--- src/rtl/uart_pkg.sv ---
// Shared types and parameter limits for the UART transmit controller.
// Parameters outside these limits are rejected at elaboration.
package uart_pkg;

  typedef enum logic [2:0] {
    StIdle,
    StStart,
    StData,
    StParity,
    StStop
  } tx_state_e;

  localparam int unsigned ClksPerBitMin = 2;
  localparam int unsigned ClksPerBitMax = 65535;
  localparam int unsigned DataBitsMin   = 5;
  localparam int unsigned DataBitsMax   = 8;
  localparam int unsigned StopBitsMin   = 1;
  localparam int unsigned StopBitsMax   = 2;

  function automatic bit params_legal(input int unsigned clks_per_bit,
                                      input int unsigned data_bits,
                                      input int unsigned stop_bits);
    return (clks_per_bit >= ClksPerBitMin) && (clks_per_bit <= ClksPerBitMax) &&
           (data_bits >= DataBitsMin) && (data_bits <= DataBitsMax) &&
           (stop_bits >= StopBitsMin) && (stop_bits <= StopBitsMax);
  endfunction

endpackage

--- src/rtl/uart_baud_cnt.sv ---
// Baud counter: counts 0..CLKS_PER_BIT-1 while enabled and flags the last cycle of a bit.
// Wrapping on bit_end means every state entered on bit_end starts from zero.
module uart_baud_cnt #(
  parameter int unsigned CLKS_PER_BIT = 16
) (
  input  logic clk,
  input  logic rst,
  input  logic clr,
  input  logic en,
  output logic bit_end
);

  localparam int unsigned CntW = (CLKS_PER_BIT > 1) ? $clog2(CLKS_PER_BIT) : 1;
  localparam logic [CntW-1:0] LastCnt = CntW'(CLKS_PER_BIT - 1);

  logic [CntW-1:0] cnt_q;

  assign bit_end = (cnt_q == LastCnt);

  always_ff @(posedge clk or posedge rst) begin
    if (rst) begin
      cnt_q <= '0;
    end else if (clr) begin
      cnt_q <= '0;
    end else if (en) begin
      cnt_q <= bit_end ? '0 : cnt_q + 1'b1;
    end
  end

endmodule

--- src/rtl/uart_tx_ctrl.sv ---
// UART transmit controller: sequences start, data, optional parity and stop bits,
// driving an external shift register through load_en/shift_en.
module uart_tx_ctrl
  import uart_pkg::*;
#(
  parameter int unsigned CLKS_PER_BIT = 16,
  parameter int unsigned DATA_BITS    = 8,
  parameter int unsigned PARITY_EN    = 0,
  parameter int unsigned PARITY_ODD   = 0,
  parameter int unsigned STOP_BITS    = 1
) (
  input  logic       clk,
  input  logic       rst,
  input  logic       tx_valid,
  input  logic [7:0] tx_data,
  output logic       tx_ready,
  input  logic       sr_lsb,
  output logic       load_en,
  output logic       shift_en,
  output logic       tx_o,
  output logic       busy,
  output logic       done
);

  if (!params_legal(CLKS_PER_BIT, DATA_BITS, STOP_BITS)) begin : g_bad_params
    $error("uart_tx_ctrl: illegal CLKS_PER_BIT, DATA_BITS or STOP_BITS");
  end

  localparam logic [7:0] DataMask = 8'((1 << DATA_BITS) - 1);
  localparam logic [2:0] LastData = 3'(DATA_BITS - 1);
  localparam logic [2:0] LastStop = 3'(STOP_BITS - 1);
  localparam logic       ParOdd   = (PARITY_ODD != 0);
  localparam logic       ParEn    = (PARITY_EN != 0);

  tx_state_e  state_q;
  logic [2:0] bit_cnt_q;
  logic       parity_q;
  logic       bit_end;

  uart_baud_cnt #(
    .CLKS_PER_BIT(CLKS_PER_BIT)
  ) u_baud_cnt (
    .clk    (clk),
    .rst    (rst),
    .clr    (~busy),
    .en     (busy),
    .bit_end(bit_end)
  );

  // Gated by rst so a held tx_valid cannot pulse the shift register during reset.
  assign tx_ready = (state_q == StIdle);
  assign load_en  = tx_valid && tx_ready && !rst;
  assign busy     = (state_q != StIdle);
  assign shift_en = (state_q == StData) && bit_end;
  assign done     = (state_q == StStop) && bit_end && (bit_cnt_q == LastStop);

  always_comb begin
    tx_o = 1'b1;
    unique case (state_q)
      StIdle:   tx_o = 1'b1;
      StStart:  tx_o = 1'b0;
      StData:   tx_o = sr_lsb;
      StParity: tx_o = parity_q;
      StStop:   tx_o = 1'b1;
      default:  tx_o = 1'b1;
    endcase
  end

  always_ff @(posedge clk or posedge rst) begin
    if (rst) begin
      state_q   <= StIdle;
      bit_cnt_q <= '0;
      parity_q  <= 1'b0;
    end else begin
      unique case (state_q)
        StIdle: begin
          if (load_en) begin
            state_q  <= StStart;
            parity_q <= (^(tx_data & DataMask)) ^ ParOdd;
          end
        end
        StStart: begin
          if (bit_end) begin
            state_q   <= StData;
            bit_cnt_q <= '0;
          end
        end
        StData: begin
          if (bit_end) begin
            if (bit_cnt_q == LastData) begin
              state_q   <= ParEn ? StParity : StStop;
              bit_cnt_q <= '0;
            end else begin
              bit_cnt_q <= bit_cnt_q + 1'b1;
            end
          end
        end
        StParity: begin
          if (bit_end) begin
            state_q   <= StStop;
            bit_cnt_q <= '0;
          end
        end
        StStop: begin
          if (bit_end) begin
            if (bit_cnt_q == LastStop) begin
              state_q <= StIdle;
            end else begin
              bit_cnt_q <= bit_cnt_q + 1'b1;
            end
          end
        end
        default: state_q <= StIdle;
      endcase
    end
  end

endmodule

--- config.mk ---
export PLATFORM = ihp-sg13g2
export DESIGN_NAME = uart_tx_ctrl
export DESIGN_NICKNAME = d
export VERILOG_FILES = /design/src/rtl/uart_pkg.sv /design/src/rtl/uart_baud_cnt.sv /design/src/rtl/uart_tx_ctrl.sv
export SDC_FILE = /design/constraint.sdc
export NUM_CORES = 1
export LEC_CHECK = 0
export BUFFER_PORTS_ARGS = -buffer_cell sg13g2_buf_1
export CAP_MARGIN = 20
export CELL_PAD_IN_SITES_DETAIL_PLACEMENT = 2
export CELL_PAD_IN_SITES_GLOBAL_PLACEMENT = 2
export CORE_AREA = 18 18 81 84
export DETAILED_ROUTE_END_ITERATION = 10
export DIE_AREA = 0 0 99 102
export PLACE_DENSITY_LB_ADDON = 0.1
export SLEW_MARGIN = 20
export SYNTH_ARGS = -nofsm -noshare
export SYNTH_HDL_FRONTEND = slang
export SYNTH_SLANG_ARGS = --single-unit
--- constraint.sdc ---
create_clock -name clk -period 1.05 [get_ports clk]
set_clock_uncertainty 0.1 [all_clocks]
set_input_delay 0.1575 -clock clk [delete_from_list [all_inputs] [get_ports clk]]
set_output_delay 0.1575 -clock clk [all_outputs]
set_load 0.02 [all_outputs]
# --- After elaboration in Yosys (flattened, before gate mapping) ---
# Cells that the tools add are included.
classes:
  addsub: 2
  n_mul: 0
  div: 0
  n_lt_le_gt_ge: 0
  eq_ne: 15
  n_shift: 0
  muxes: 17
  n_bitwise: 0
  n_reduce_logical: 15
op_table:
  columns: ["cell", "n"]
  rows:
  - ["$mux W3", 12]
  - ["$pmux W3 S5", 1]
  - ["$ne A2 B2 Y1 const B", 5]
  - ["$pmux W3 S3", 1]
  - ["$mux W4", 2]
  - ["$ne A2 B1 Y1 const B", 4]
  - ["$reduce_xor A8 Y1", 1]
  - ["$reduce_and A7 Y1", 1]
  - ["$eq A3 B2 Y1 const B", 2]
  - ["$eq A3 B3 Y1 const B", 2]
  - ["$logic_not A3 Y1", 2]
  - ["$reduce_bool A3 Y1", 2]
  - ["$logic_and A1 B1 Y1", 5]
  - ["$reduce_and A5 Y1", 1]
  - ["$add A4 B1 Y4 const B", 1]
  - ["$eq A4 B4 Y1 const B", 1]
  - ["$add A3 B1 Y3 const B", 1]
  - ["$eq A3 B1 Y1 const B", 1]
  - ["$pmux W1 S3", 1]
  - ["$reduce_and A2 Y1", 1]
  - ["$reduce_or A2 Y1", 1]
  - ["$logic_not A1 Y1", 1]
totals:
  ff_bits: 11
  latch_bits: 0
  ram_bits: 0
  mem_bits_ro: 0
  inputBits: 12
  out_inout_bits: 6
  word_cells: 53
  n_memories: 0

# --- Depth between registers and ports, before layout ---
# Gate-level depths: netlist of the first run.
depth:
  word_depth: 5
  mapped_depth: 6
  depth_no_buf: 5

# --- By module ---
# Synthesis of the first run repeated with hierarchy kept, for this count alone.
unflattened:
  hier_cells: 82
  hier_area_um2: 1288.1
modules_own_cells:
  columns: ["module", "n_inst", "cells_each", "area_each_um2", "seq_area_each_um2"]
  rows:
  - ["uart_tx_ctrl", 1, 65, 957.9, 342.9]
  - ["uart_baud_cnt", 1, 17, 330.2, 196.0]

# --- Worst setup path after synthesis of the first run ---
# Ideal clock, no wire load.
synth_timing:
  path_type: "reg-to-output"
  start: "register u_baud_cnt.cnt_q[1]"
  end: "output port done"
  t_arrival_ns: 0.856
  required_time_ns: 0.792
  setup_slack_ns: -0.064
  stages_incl_launch_ff: 5
  path_buffers: 1
  cell_sequence: "dfrbpq_1 > nand4_1 > buf_8 > nand2b_1 > nor4_1"
synth_between:
  elab_chain_len: 3
synth_lines:
  columns: ["item", "line_no", "text"]
  rows:
  - ["start: declaration", "uart_baud_cnt.sv:16", "logic [CntW-1:0] cnt_q;"]
  - ["start signal: assignment", "uart_baud_cnt.sv:26", "cnt_q <= bit_end ? '0 : cnt_q + 1'b1;"]
  - ["$eq A4 B4 Y1", "uart_baud_cnt.sv:18", "assign bit_end = (cnt_q == LastCnt);"]
  - ["$logic_and A1 B1 Y1 (2 in a row)", "uart_tx_ctrl.sv:55", "assign done = (state_q == StStop) && bit_end && (bit_cnt_q == LastStop);"]
  - ["end: declaration", "uart_tx_ctrl.sv:22", "output logic done"]
# Every way passes these cells.

# --- Worst setup path after layout of the first run ---
layout_timing:
  start: "register u_baud_cnt.cnt_q[0]"
  end: "output port shift_en"
layout_between:
  elab_chain_len: 2
layout_lines:
  columns: ["item", "line_no", "text"]
  rows:
  - ["$eq A4 B4 Y1", "uart_baud_cnt.sv:18", null]
  - ["$logic_and A1 B1 Y1", "uart_tx_ctrl.sv:54", "assign shift_en = (state_q == StData) && bit_end;"]
  - ["end: declaration", "uart_tx_ctrl.sv:19", "output logic shift_en,"]
# Every way passes these cells.

==> results of run 1 <==
[power by group through the flow]
stage	clock network (mW)	registers, mW	logic [mW]
after CTS	0.158	0.867	0.672
after global routing	0.174	0.888	0.869
after floorplan	0	0.880	0.403
after global placement	0	0.871	0.611
after detailed placement	0	0.876	0.629
final	0.154	0.874	0.786
[cell families after synthesis]
group,after synthesis,share of synthesized area
AO/OA/AOI/OAI,14,0.112
XOR/XNOR,10,0.114
buffers and inverters,9,0.0810
flip-flops,11,0.422
multiplexers,1,0.0142
AND/OR/NAND/NOR,34,0.257
[placed cells by master (no fill, tap or decap), types with 2 or more instances in the layout]
cell      Yosys  final
or3_1         2      2
inv_2         0      2
nor2_1        7      7
buf_8         3      6
dfrbpq_1     11      6
a21oi_1       3      2
dfrbpq_2      0      5
inv_1         6      5
buf_1         0     24
xnor2_1       7      7
xor2_1        3      3
nand2_1       3      3
nand2b_1      3      3
nor3_1        2      2
nor3_2        2      2
buf_2         0     11
o21ai_1       7      7
nand3_1       3      3
nor4_2        0      4
[sequential cells by signal (all words and copies together), names as in the netlist]
| register | flops |
|---|---|
| state_q | 3 |
| u_baud_cnt.cnt_q | 4 |
| bit_cnt_q | 3 |
| parity_q | 1 |
[through the flow]
stage                     std cells  TNS [ns]  hold WS [ns]   util  setup slack (ns)
after floorplan                  79   -0.0279         0.183      -           -0.0279
after global placement          110         0         0.213  0.373            0.0349
after detailed placement        110   -0.0150         0.233  0.373          -0.00786
after CTS                       118    -0.656         0.161  0.395            -0.162
after global routing            119    -0.986         0.188  0.425            -0.232
final                           119    -0.450         0.159  0.425            -0.153
[routing by layer]
layer | GRT usage | part of all wire | routed length (um) | vias up
Metal1 | - | - | - | 358
Metal3 | 0.0598 | 0.37 | 1050 | 0
Metal4 | 0 | 0 | 0 | 0
Metal2 | 0.109 | 0.63 | 1800 | 288
Metal5 | 0 | 0 | 0 | -
[area by class of cell]
type                            count  area (um2)  share of cell area
Inverter                            6        36.3              0.0213
Multi-Input combinational cell     59         686               0.402
Timing Repair Buffer               39         403               0.236
Clock inverter                      1        5.44             0.00319
Clock buffer                        3        27.2              0.0160
Sequential cell                    11         548               0.321
[worst paths after layout]
path	start	to	slack (ns)	depth (start not counted)
min in group asynchronous	rst	bit_cnt_q[2]	0.26	2
min	rst	state_q[0]	0.16	4
min reg2reg	parity_q	parity_q	0.25	1
max reg2reg	u_baud_cnt.cnt_q[0]	bit_cnt_q[2]	-0.07	7
max in group asynchronous	rst	u_baud_cnt.cnt_q[2]	0.47	3
max	u_baud_cnt.cnt_q[0]	shift_en	-0.15	5
[repair_timing]
action / 4_1_cts / 5_1_grt
gates resized for setup: 10 / 16
setup buffers: 4 / 3
setup endpoints to repair: 7 / 11
pin swaps: 1 / 6
[critical path, delay by kind of cell, from the launching register on]
family | cells | cell delay (ns)
DFF | 1 | 0.21
and+or+nand+nor | 2 | 0.25
buffers and inverters | 3 | 0.33
==> out/metrics.csv, run 1 <==
metric,value,unit
fin. max-slew vios,0,
Final #Nets,132,
Gate Count Post-Synth,79,
CP Class,register to output pin,
DR iter-0 viols,33,
Yosys cell types,27,
post-route minimum period,1.20,ns
# Taps,0,
most common cell in the netlist,dfrbpq_1,
synthesized area,1280,um2
# Max-Cap Violations,0,
DP HPWL,2320,um
YS warnings,1,
final setup fails,6,
share of cells above drive strength 1,0.303,
Clock Path Buffers,2,
drt via density,5.43,
top cell type by total area after synthesis,dfrbpq_1,
CP required,0.79,ns
max-fanout violation count,0,
CTS tree,done,
Final Cell Area,1710,um2
fmax,0.831,GHz
FP Rows,17,
CP Cell Sequence,nand4_1 -> buf_4 -> buf_2 -> nor4_2 -> buf_2,
Pint,1.25,mW
synthesized flop and latch total,11,
status,"finished, violations left",
"CTS clk-pin slew, worst paths",0.07,ns
Worst path max stage delay,0.21,ns
first-pass detailed-route iteration total,4,
Comb pwr share,0.433,
P&R area growth vs syn,33.5,%
GP Congestion,0.466,
clock sink count,11,
share of the synthesized area in the top cell type,0.422,
power consumption,1.81,mW
most frequent CP cell,buf_2,
Leak Pwr,151,nW
sequential fraction of the synthesis area,0.422,
Num CTS Buffers,3,
Rel. slew slack,0.924,
# port buffers,17,
ys flop type,dfrbpq_1,
antenna violations before repair,0,
HP Class,primary input to register,
wire length per cell,24.0,um
final wirelength,2850,um
part of the cycle the worst path needs,1.15,
Peak VDD IR,0.00464,V
Post-Syn Nets,91,
switching share of power,0.312,
Post-CTS Hold Buffers,0,
Detail Route Antenna Nets,0,
vias,646,
Synth Area per Inst,16.2,um2
crit path DAT,0.95,ns
"critical path fanouts, max",4,
Die Height,102,um
Sw Pwr,566,uW
Crit. End Element,output pin,
ant diodes,0,
die boundary width,99,um
worst skew pair latency,0.17,ns
"top cells by count, synth","dfrbpq_1 (11), nor2_1 (7), o21ai_1 (7), xnor2_1 (7), inv_1 (6)",
Slowest cell on crit path,dfrbpq_2,
die area,10100,um2
post-route worst setup slack,-0.153,ns
actual slew at the worst max-slew pin,0.191,ns
Top-Level Pins,18,
GR Util All Layers,0.0410,
power share of the clock group,0.085,
Layout fillers,277,
total gr overflow,0,
violated checks,negative setup slack,
Final Hold Fails,0,
synth top area cells,"dfrbpq_1 (42%), xnor2_1 (8.0%), buf_8 (5.5%)",
# DRC,0,
first-pass GRT wire length,4570,um
RSZ-0062 raised after global routing,yes,
Startpoint Class,register,
Core Area,4010,um2
Placed Area,1500,um2
number of global-route vias before repair,750,
Sequential Power Share,0.482,
Pwr Density,1060,nW/um2
CTS H-Tree Depth,1,
largest net degree at the start of global routing,9,
Root Driver,buf_2,
effective utilization at floorplan,0.319,
Power figures use the tool's default switching activity.
==> run 2, diff against run 1 <==
- CORE_AREA: 18 18 81 84 -> 17 17 80 83
- DIE_AREA: 0 0 99 102 -> 0 0 97 100
==> out/metrics.csv, run 2 (synthesized netlist as in run 1, its figures left out) <==
metric,value,unit
# DRC,0,
"commonest non-fill, non-tap cells in the layout","buf_1 (39), buf_2 (13)",
Top reg by flops,u_baud_cnt.cnt_q,
fmax,0.835,GHz
actual slew at the worst max-slew pin,0.214,ns
# Taps,0,
crit path DAT,0.94,ns
most frequent CP cell,buf_2,
Clock Path Buffers,2,
RSZ-0062 raised after global routing,yes,
first-pass detailed-route iteration total,4,
GR Util All Layers,0.0526,
# Max-Cap Violations,0,
pre-CTS WS,-0.0591,ns
P&R area growth vs syn,48.3,%
Num CTS Buffers,3,
HP Class,primary input to async pin,
Core Area,3770,um2
wire length per cell,26.6,um
Layout fillers,248,
first-pass GRT wire length,5360,um
part of the cycle the worst path needs,1.14,
FF-to-FF path depth,8,
"commonest non-fill, non-tap cell in the layout",buf_1,
drt via density,5.50,
R2R Path End,bit_cnt_q[1],
crit path launch,u_baud_cnt.cnt_q[2],
CP Class,register to output pin,
Detail Route Antenna Nets,0,
CTS H-Tree Depth,1,
DP HPWL,2290,um
fin. max-slew vios,0,
Startpoint Class,register,
CTS tree,done,
largest net degree at the start of global routing,9,
Slowest cell on crit path,dfrbpq_1,
CP Cell Sequence,nand4_1 -> buf_2 -> nand2b_2 -> nor4_2 -> buf_2,
final core utilization,0.502,
Pwr Density,1040,nW/um2
r2r startpoint,u_baud_cnt.cnt_q[2],
number of flip-flops under the largest register name,4,
violated checks,negative setup slack,
post-route worst setup slack,-0.148,ns
Top-Level Pins,18,
Crit. End Element,output pin,
"critical path fanouts, max",3,
"CTS clk-pin slew, worst paths",0.07,ns
Final #Nets,150,
# port buffers,17,
Die Height,100,um
post-route minimum period,1.20,ns
Worst path max stage delay,0.20,ns
Final Hold Fails,0,
biggest regs,"u_baud_cnt.cnt_q: 4 flops, bit_cnt_q: 3 flops, state_q: 3 flops",
power consumption,1.97,mW
Leak Pwr,127,nW
FP Rows,16,
final wirelength,3650,um
total gr overflow,0,
Peak VDD IR,0.00746,V
die area,9700,um2
GP Congestion,0.529,
number of global-route vias before repair,791,
DR iter-0 viols,51,
die boundary width,97,um
ant diodes,0,
Fin Setup TNS,-0.663,ns
vias,754,
final setup fails,8,
antenna violations before repair,0,
clock sink count,11,
worst skew pair latency,0.17,ns
FF-to-FF setup slack,-0.15,ns
status,"finished, violations left",
Root Driver,buf_2,
share of cells above drive strength 1,0.299,
effective utilization at floorplan,0.338,
CP required,0.79,ns
Rel. slew slack,0.915,
max-fanout violation count,0,
[run 2: how the worst max path moves through the flow]
| stage | to | slack, ns | cells after the start |
|---|---|---|---|
| global route | done | -0.24 | 5 |
| floorplan | parity_q | -0.03 | 4 |
| global placement | bit_cnt_q[1] | -0.007 | 5 |
| finish | done | -0.15 | 5 |
| detailed placement | bit_cnt_q[1] | -0.06 | 5 |
| CTS | done | -0.14 | 5 |
[run 2: power breakdown]
| group | switching (mW) | internal, mW |
|---|---|---|
| registers | 0.0820 | 0.791 |
| clock network | 0.0957 | 0.0603 |
| logic | 0.469 | 0.476 |
[run 2: timing repair]
item	in CTS	in global routing
setup buffers	14	9
pin swaps	5	10
endpoints found under the setup margin	7	12
hold buffers	0	0
resized for setup	16	22
[run 2: area by class of cell]
class	count	area, um2	area share
Multi-Input combinational cell	59	693	0.366
Timing Repair Buffer	57	584	0.308
Sequential cell	11	546	0.288
Inverter	6	38.1	0.0201
Clock buffer	3	27.2	0.0144
Clock inverter	1	5.44	0.00287
[run 2: stage by stage]
stage               hold WS, ns  instances  cell area [um2]
finish                    0.157        137             1890
floorplan                 0.183         79             1290
detailed placement        0.217        111             1480
CTS                       0.164        129             1670
global placement          0.225        111             1480
global route              0.155        137             1890
[run 2: critical path: cells and delay by family, from the launching register on]
| kind | cells | cell delay [ns] |
|---|---|---|
| DFF | 1 | 0.20 |
| buffers and inverters | 2 | 0.24 |
| and+or+nand+nor | 3 | 0.33 |
[run 2: metal layers]
layer | vias up | global-route usage | routed length (um)
Metal3 | 10 | 0.0706 | 1450
Metal1 | 393 | - | -
Metal4 | 0 | 0 | 74
Metal2 | 351 | 0.152 | 2130
Metal5 | - | 0 | 0
==> run 3, diff against run 2 <==
- CTS_BUF_LIST: unset -> sg13g2_buf_16
==> out/metrics.csv, run 3 (synthesized netlist as in run 1, its figures left out) <==
metric,value,unit
violated checks,negative setup slack,
Top-Level Pins,18,
effective utilization at floorplan,0.338,
DR iter-0 viols,36,
Die Height,100,um
vias,686,
DP HPWL,2290,um
wire length per cell,24.9,um
Metal4 routed WL,4,um
HP Class,primary input to async pin,
"commonest non-fill, non-tap cells in the layout","buf_1 (36), dfrbpq_1 (8), buf_2 (8)",
die area,9700,um2
post-route worst setup slack,-0.0728,ns
CP Class,register to output pin,
"commonest non-fill, non-tap cell in the layout",buf_1,
actual slew at the worst max-slew pin,0.187,ns
Num CTS Buffers,3,
die boundary width,97,um
largest net degree at the start of global routing,9,
CTS H-Tree Depth,1,
# Taps,0,
share of cells above drive strength 1,0.222,
fmax,0.891,GHz
Final Hold Fails,0,
total gr overflow,0,
Final #Nets,139,
max-fanout violation count,0,
Layout Cells excl Fill,126,
Leak Pwr,133,nW
# port buffers,17,
FP Rows,16,
final wirelength,3140,um
Detail Route Antenna Nets,0,
Pwr Density,1220,nW/um2
part of the cycle the worst path needs,1.07,
P&R area growth vs syn,38.8,%
final core utilization,0.470,
Top reg by flops,u_baud_cnt.cnt_q,
crit path DAT,0.87,ns
WHS,0.210,ns
drt via density,5.44,
first-pass detailed-route iteration total,4,
number of flip-flops under the largest register name,4,
ant diodes,0,
clock sink count,11,
Crit. End Element,output pin,
status,"finished, violations left",
# DRC,0,
post-route minimum period,1.12,ns
worst skew pair latency,0.12,ns
number of global-route vias before repair,779,
Root Driver,buf_16,
GP Congestion,0.529,
# Max-Cap Violations,0,
Rel. slew slack,0.925,
"critical path fanouts, max",4,
first-pass GRT wire length,4930,um
antenna violations before repair,0,
biggest regs,"u_baud_cnt.cnt_q: 4 flops, bit_cnt_q: 3 flops, state_q: 3 flops",
fin. max-slew vios,0,
power consumption,2.16,mW
GR Util All Layers,0.0480,
Core Area,3770,um2
CP required,0.79,ns
wl on Metal2,1840,um
RSZ-0062 raised after global routing,yes,
CTS tree,done,
final setup fails,4,
Metal3 wire length,1300,um
Peak VDD IR,0.0105,V
Clock Path Buffers,2,
Cells after DPL,111,
Post-CTS Hold Buffers,0,
Startpoint Class,register,
"CTS clk-pin slew, worst paths",0.02,ns
==> run 3: changes by cell type in the layout (fill, tap and decap cells not counted), moves of 2 or more <==
cell / before / now
inv_2: 3 / 1
buf_1: 39 / 36
buf_16: 1 / 3
inv_1: 4 / 6
buf_2: 13 / 8
buf_8: 7 / 1
==> run 3: repair_timing <==
item,CTS,global route
gates resized for setup,9,8
setup endpoints to repair,6,8
pin swaps,2,3
setup buffers,7,6
==> run 3: per-layer routing <==
metal,GRT usage,share of wire
Metal4,0,0.0013
Metal3,0.0722,0.41
Metal5,0,0
Metal2,0.128,0.58
==> run 3: path summary, 6_finish.rpt <==
path	start	to	slack, ns	cells after the start
setup / recovery	u_baud_cnt.cnt_q[0]	done	-0.07	5
min in group clk	rst	state_q[0]	0.22	4
hold / removal	rst	state_q[0]	0.21	2
max in group asynchronous	rst	u_baud_cnt.cnt_q[3]	0.42	3
hold reg to reg	parity_q	parity_q	0.24	1
setup reg to reg	u_baud_cnt.cnt_q[0]	bit_cnt_q[1]	-0.03	7
==> run 3: stage by stage <==
step | area (um2) | setup slack (ns) | setup TNS, ns
floorplan | 1290 | -0.0279 | -0.0279
global placement | 1480 | -0.00658 | -0.00658
detailed placement | 1480 | -0.0591 | -0.0694
CTS | 1700 | -0.0686 | -0.156
global route | 1770 | -0.144 | -0.600
finish | 1770 | -0.0728 | -0.157
==> run 3: where the power goes <==
group,internal [mW],switching (mW),total [mW]
Sequential,0.795,0.0824,0.878
Combinational,0.327,0.405,0.732
Clock,0.418,0.136,0.555
Total,1.54,0.623,2.16
==> run 3: layout make-up <==
| class | count | area [um2] |
|---|---|---|
| clock buffers | 3 | 136 |
| inverters | 6 | 34.5 |
| flip-flops and latches | 11 | 544 |
| repair buffers | 46 | 372 |
| multi-input cells | 59 | 680 |
| fillers | 255 | 2000 |
| clock inverters | 1 | 5.44 |
==> run 3: worst max-delay path: stages, from the launching register on <==
cell and delay, ns:
dfrbpq_1 0.17, nand4_1 0.12, buf_2 0.11, nand2b_2 0.12, nor4_2 0.10, buf_2 0.13
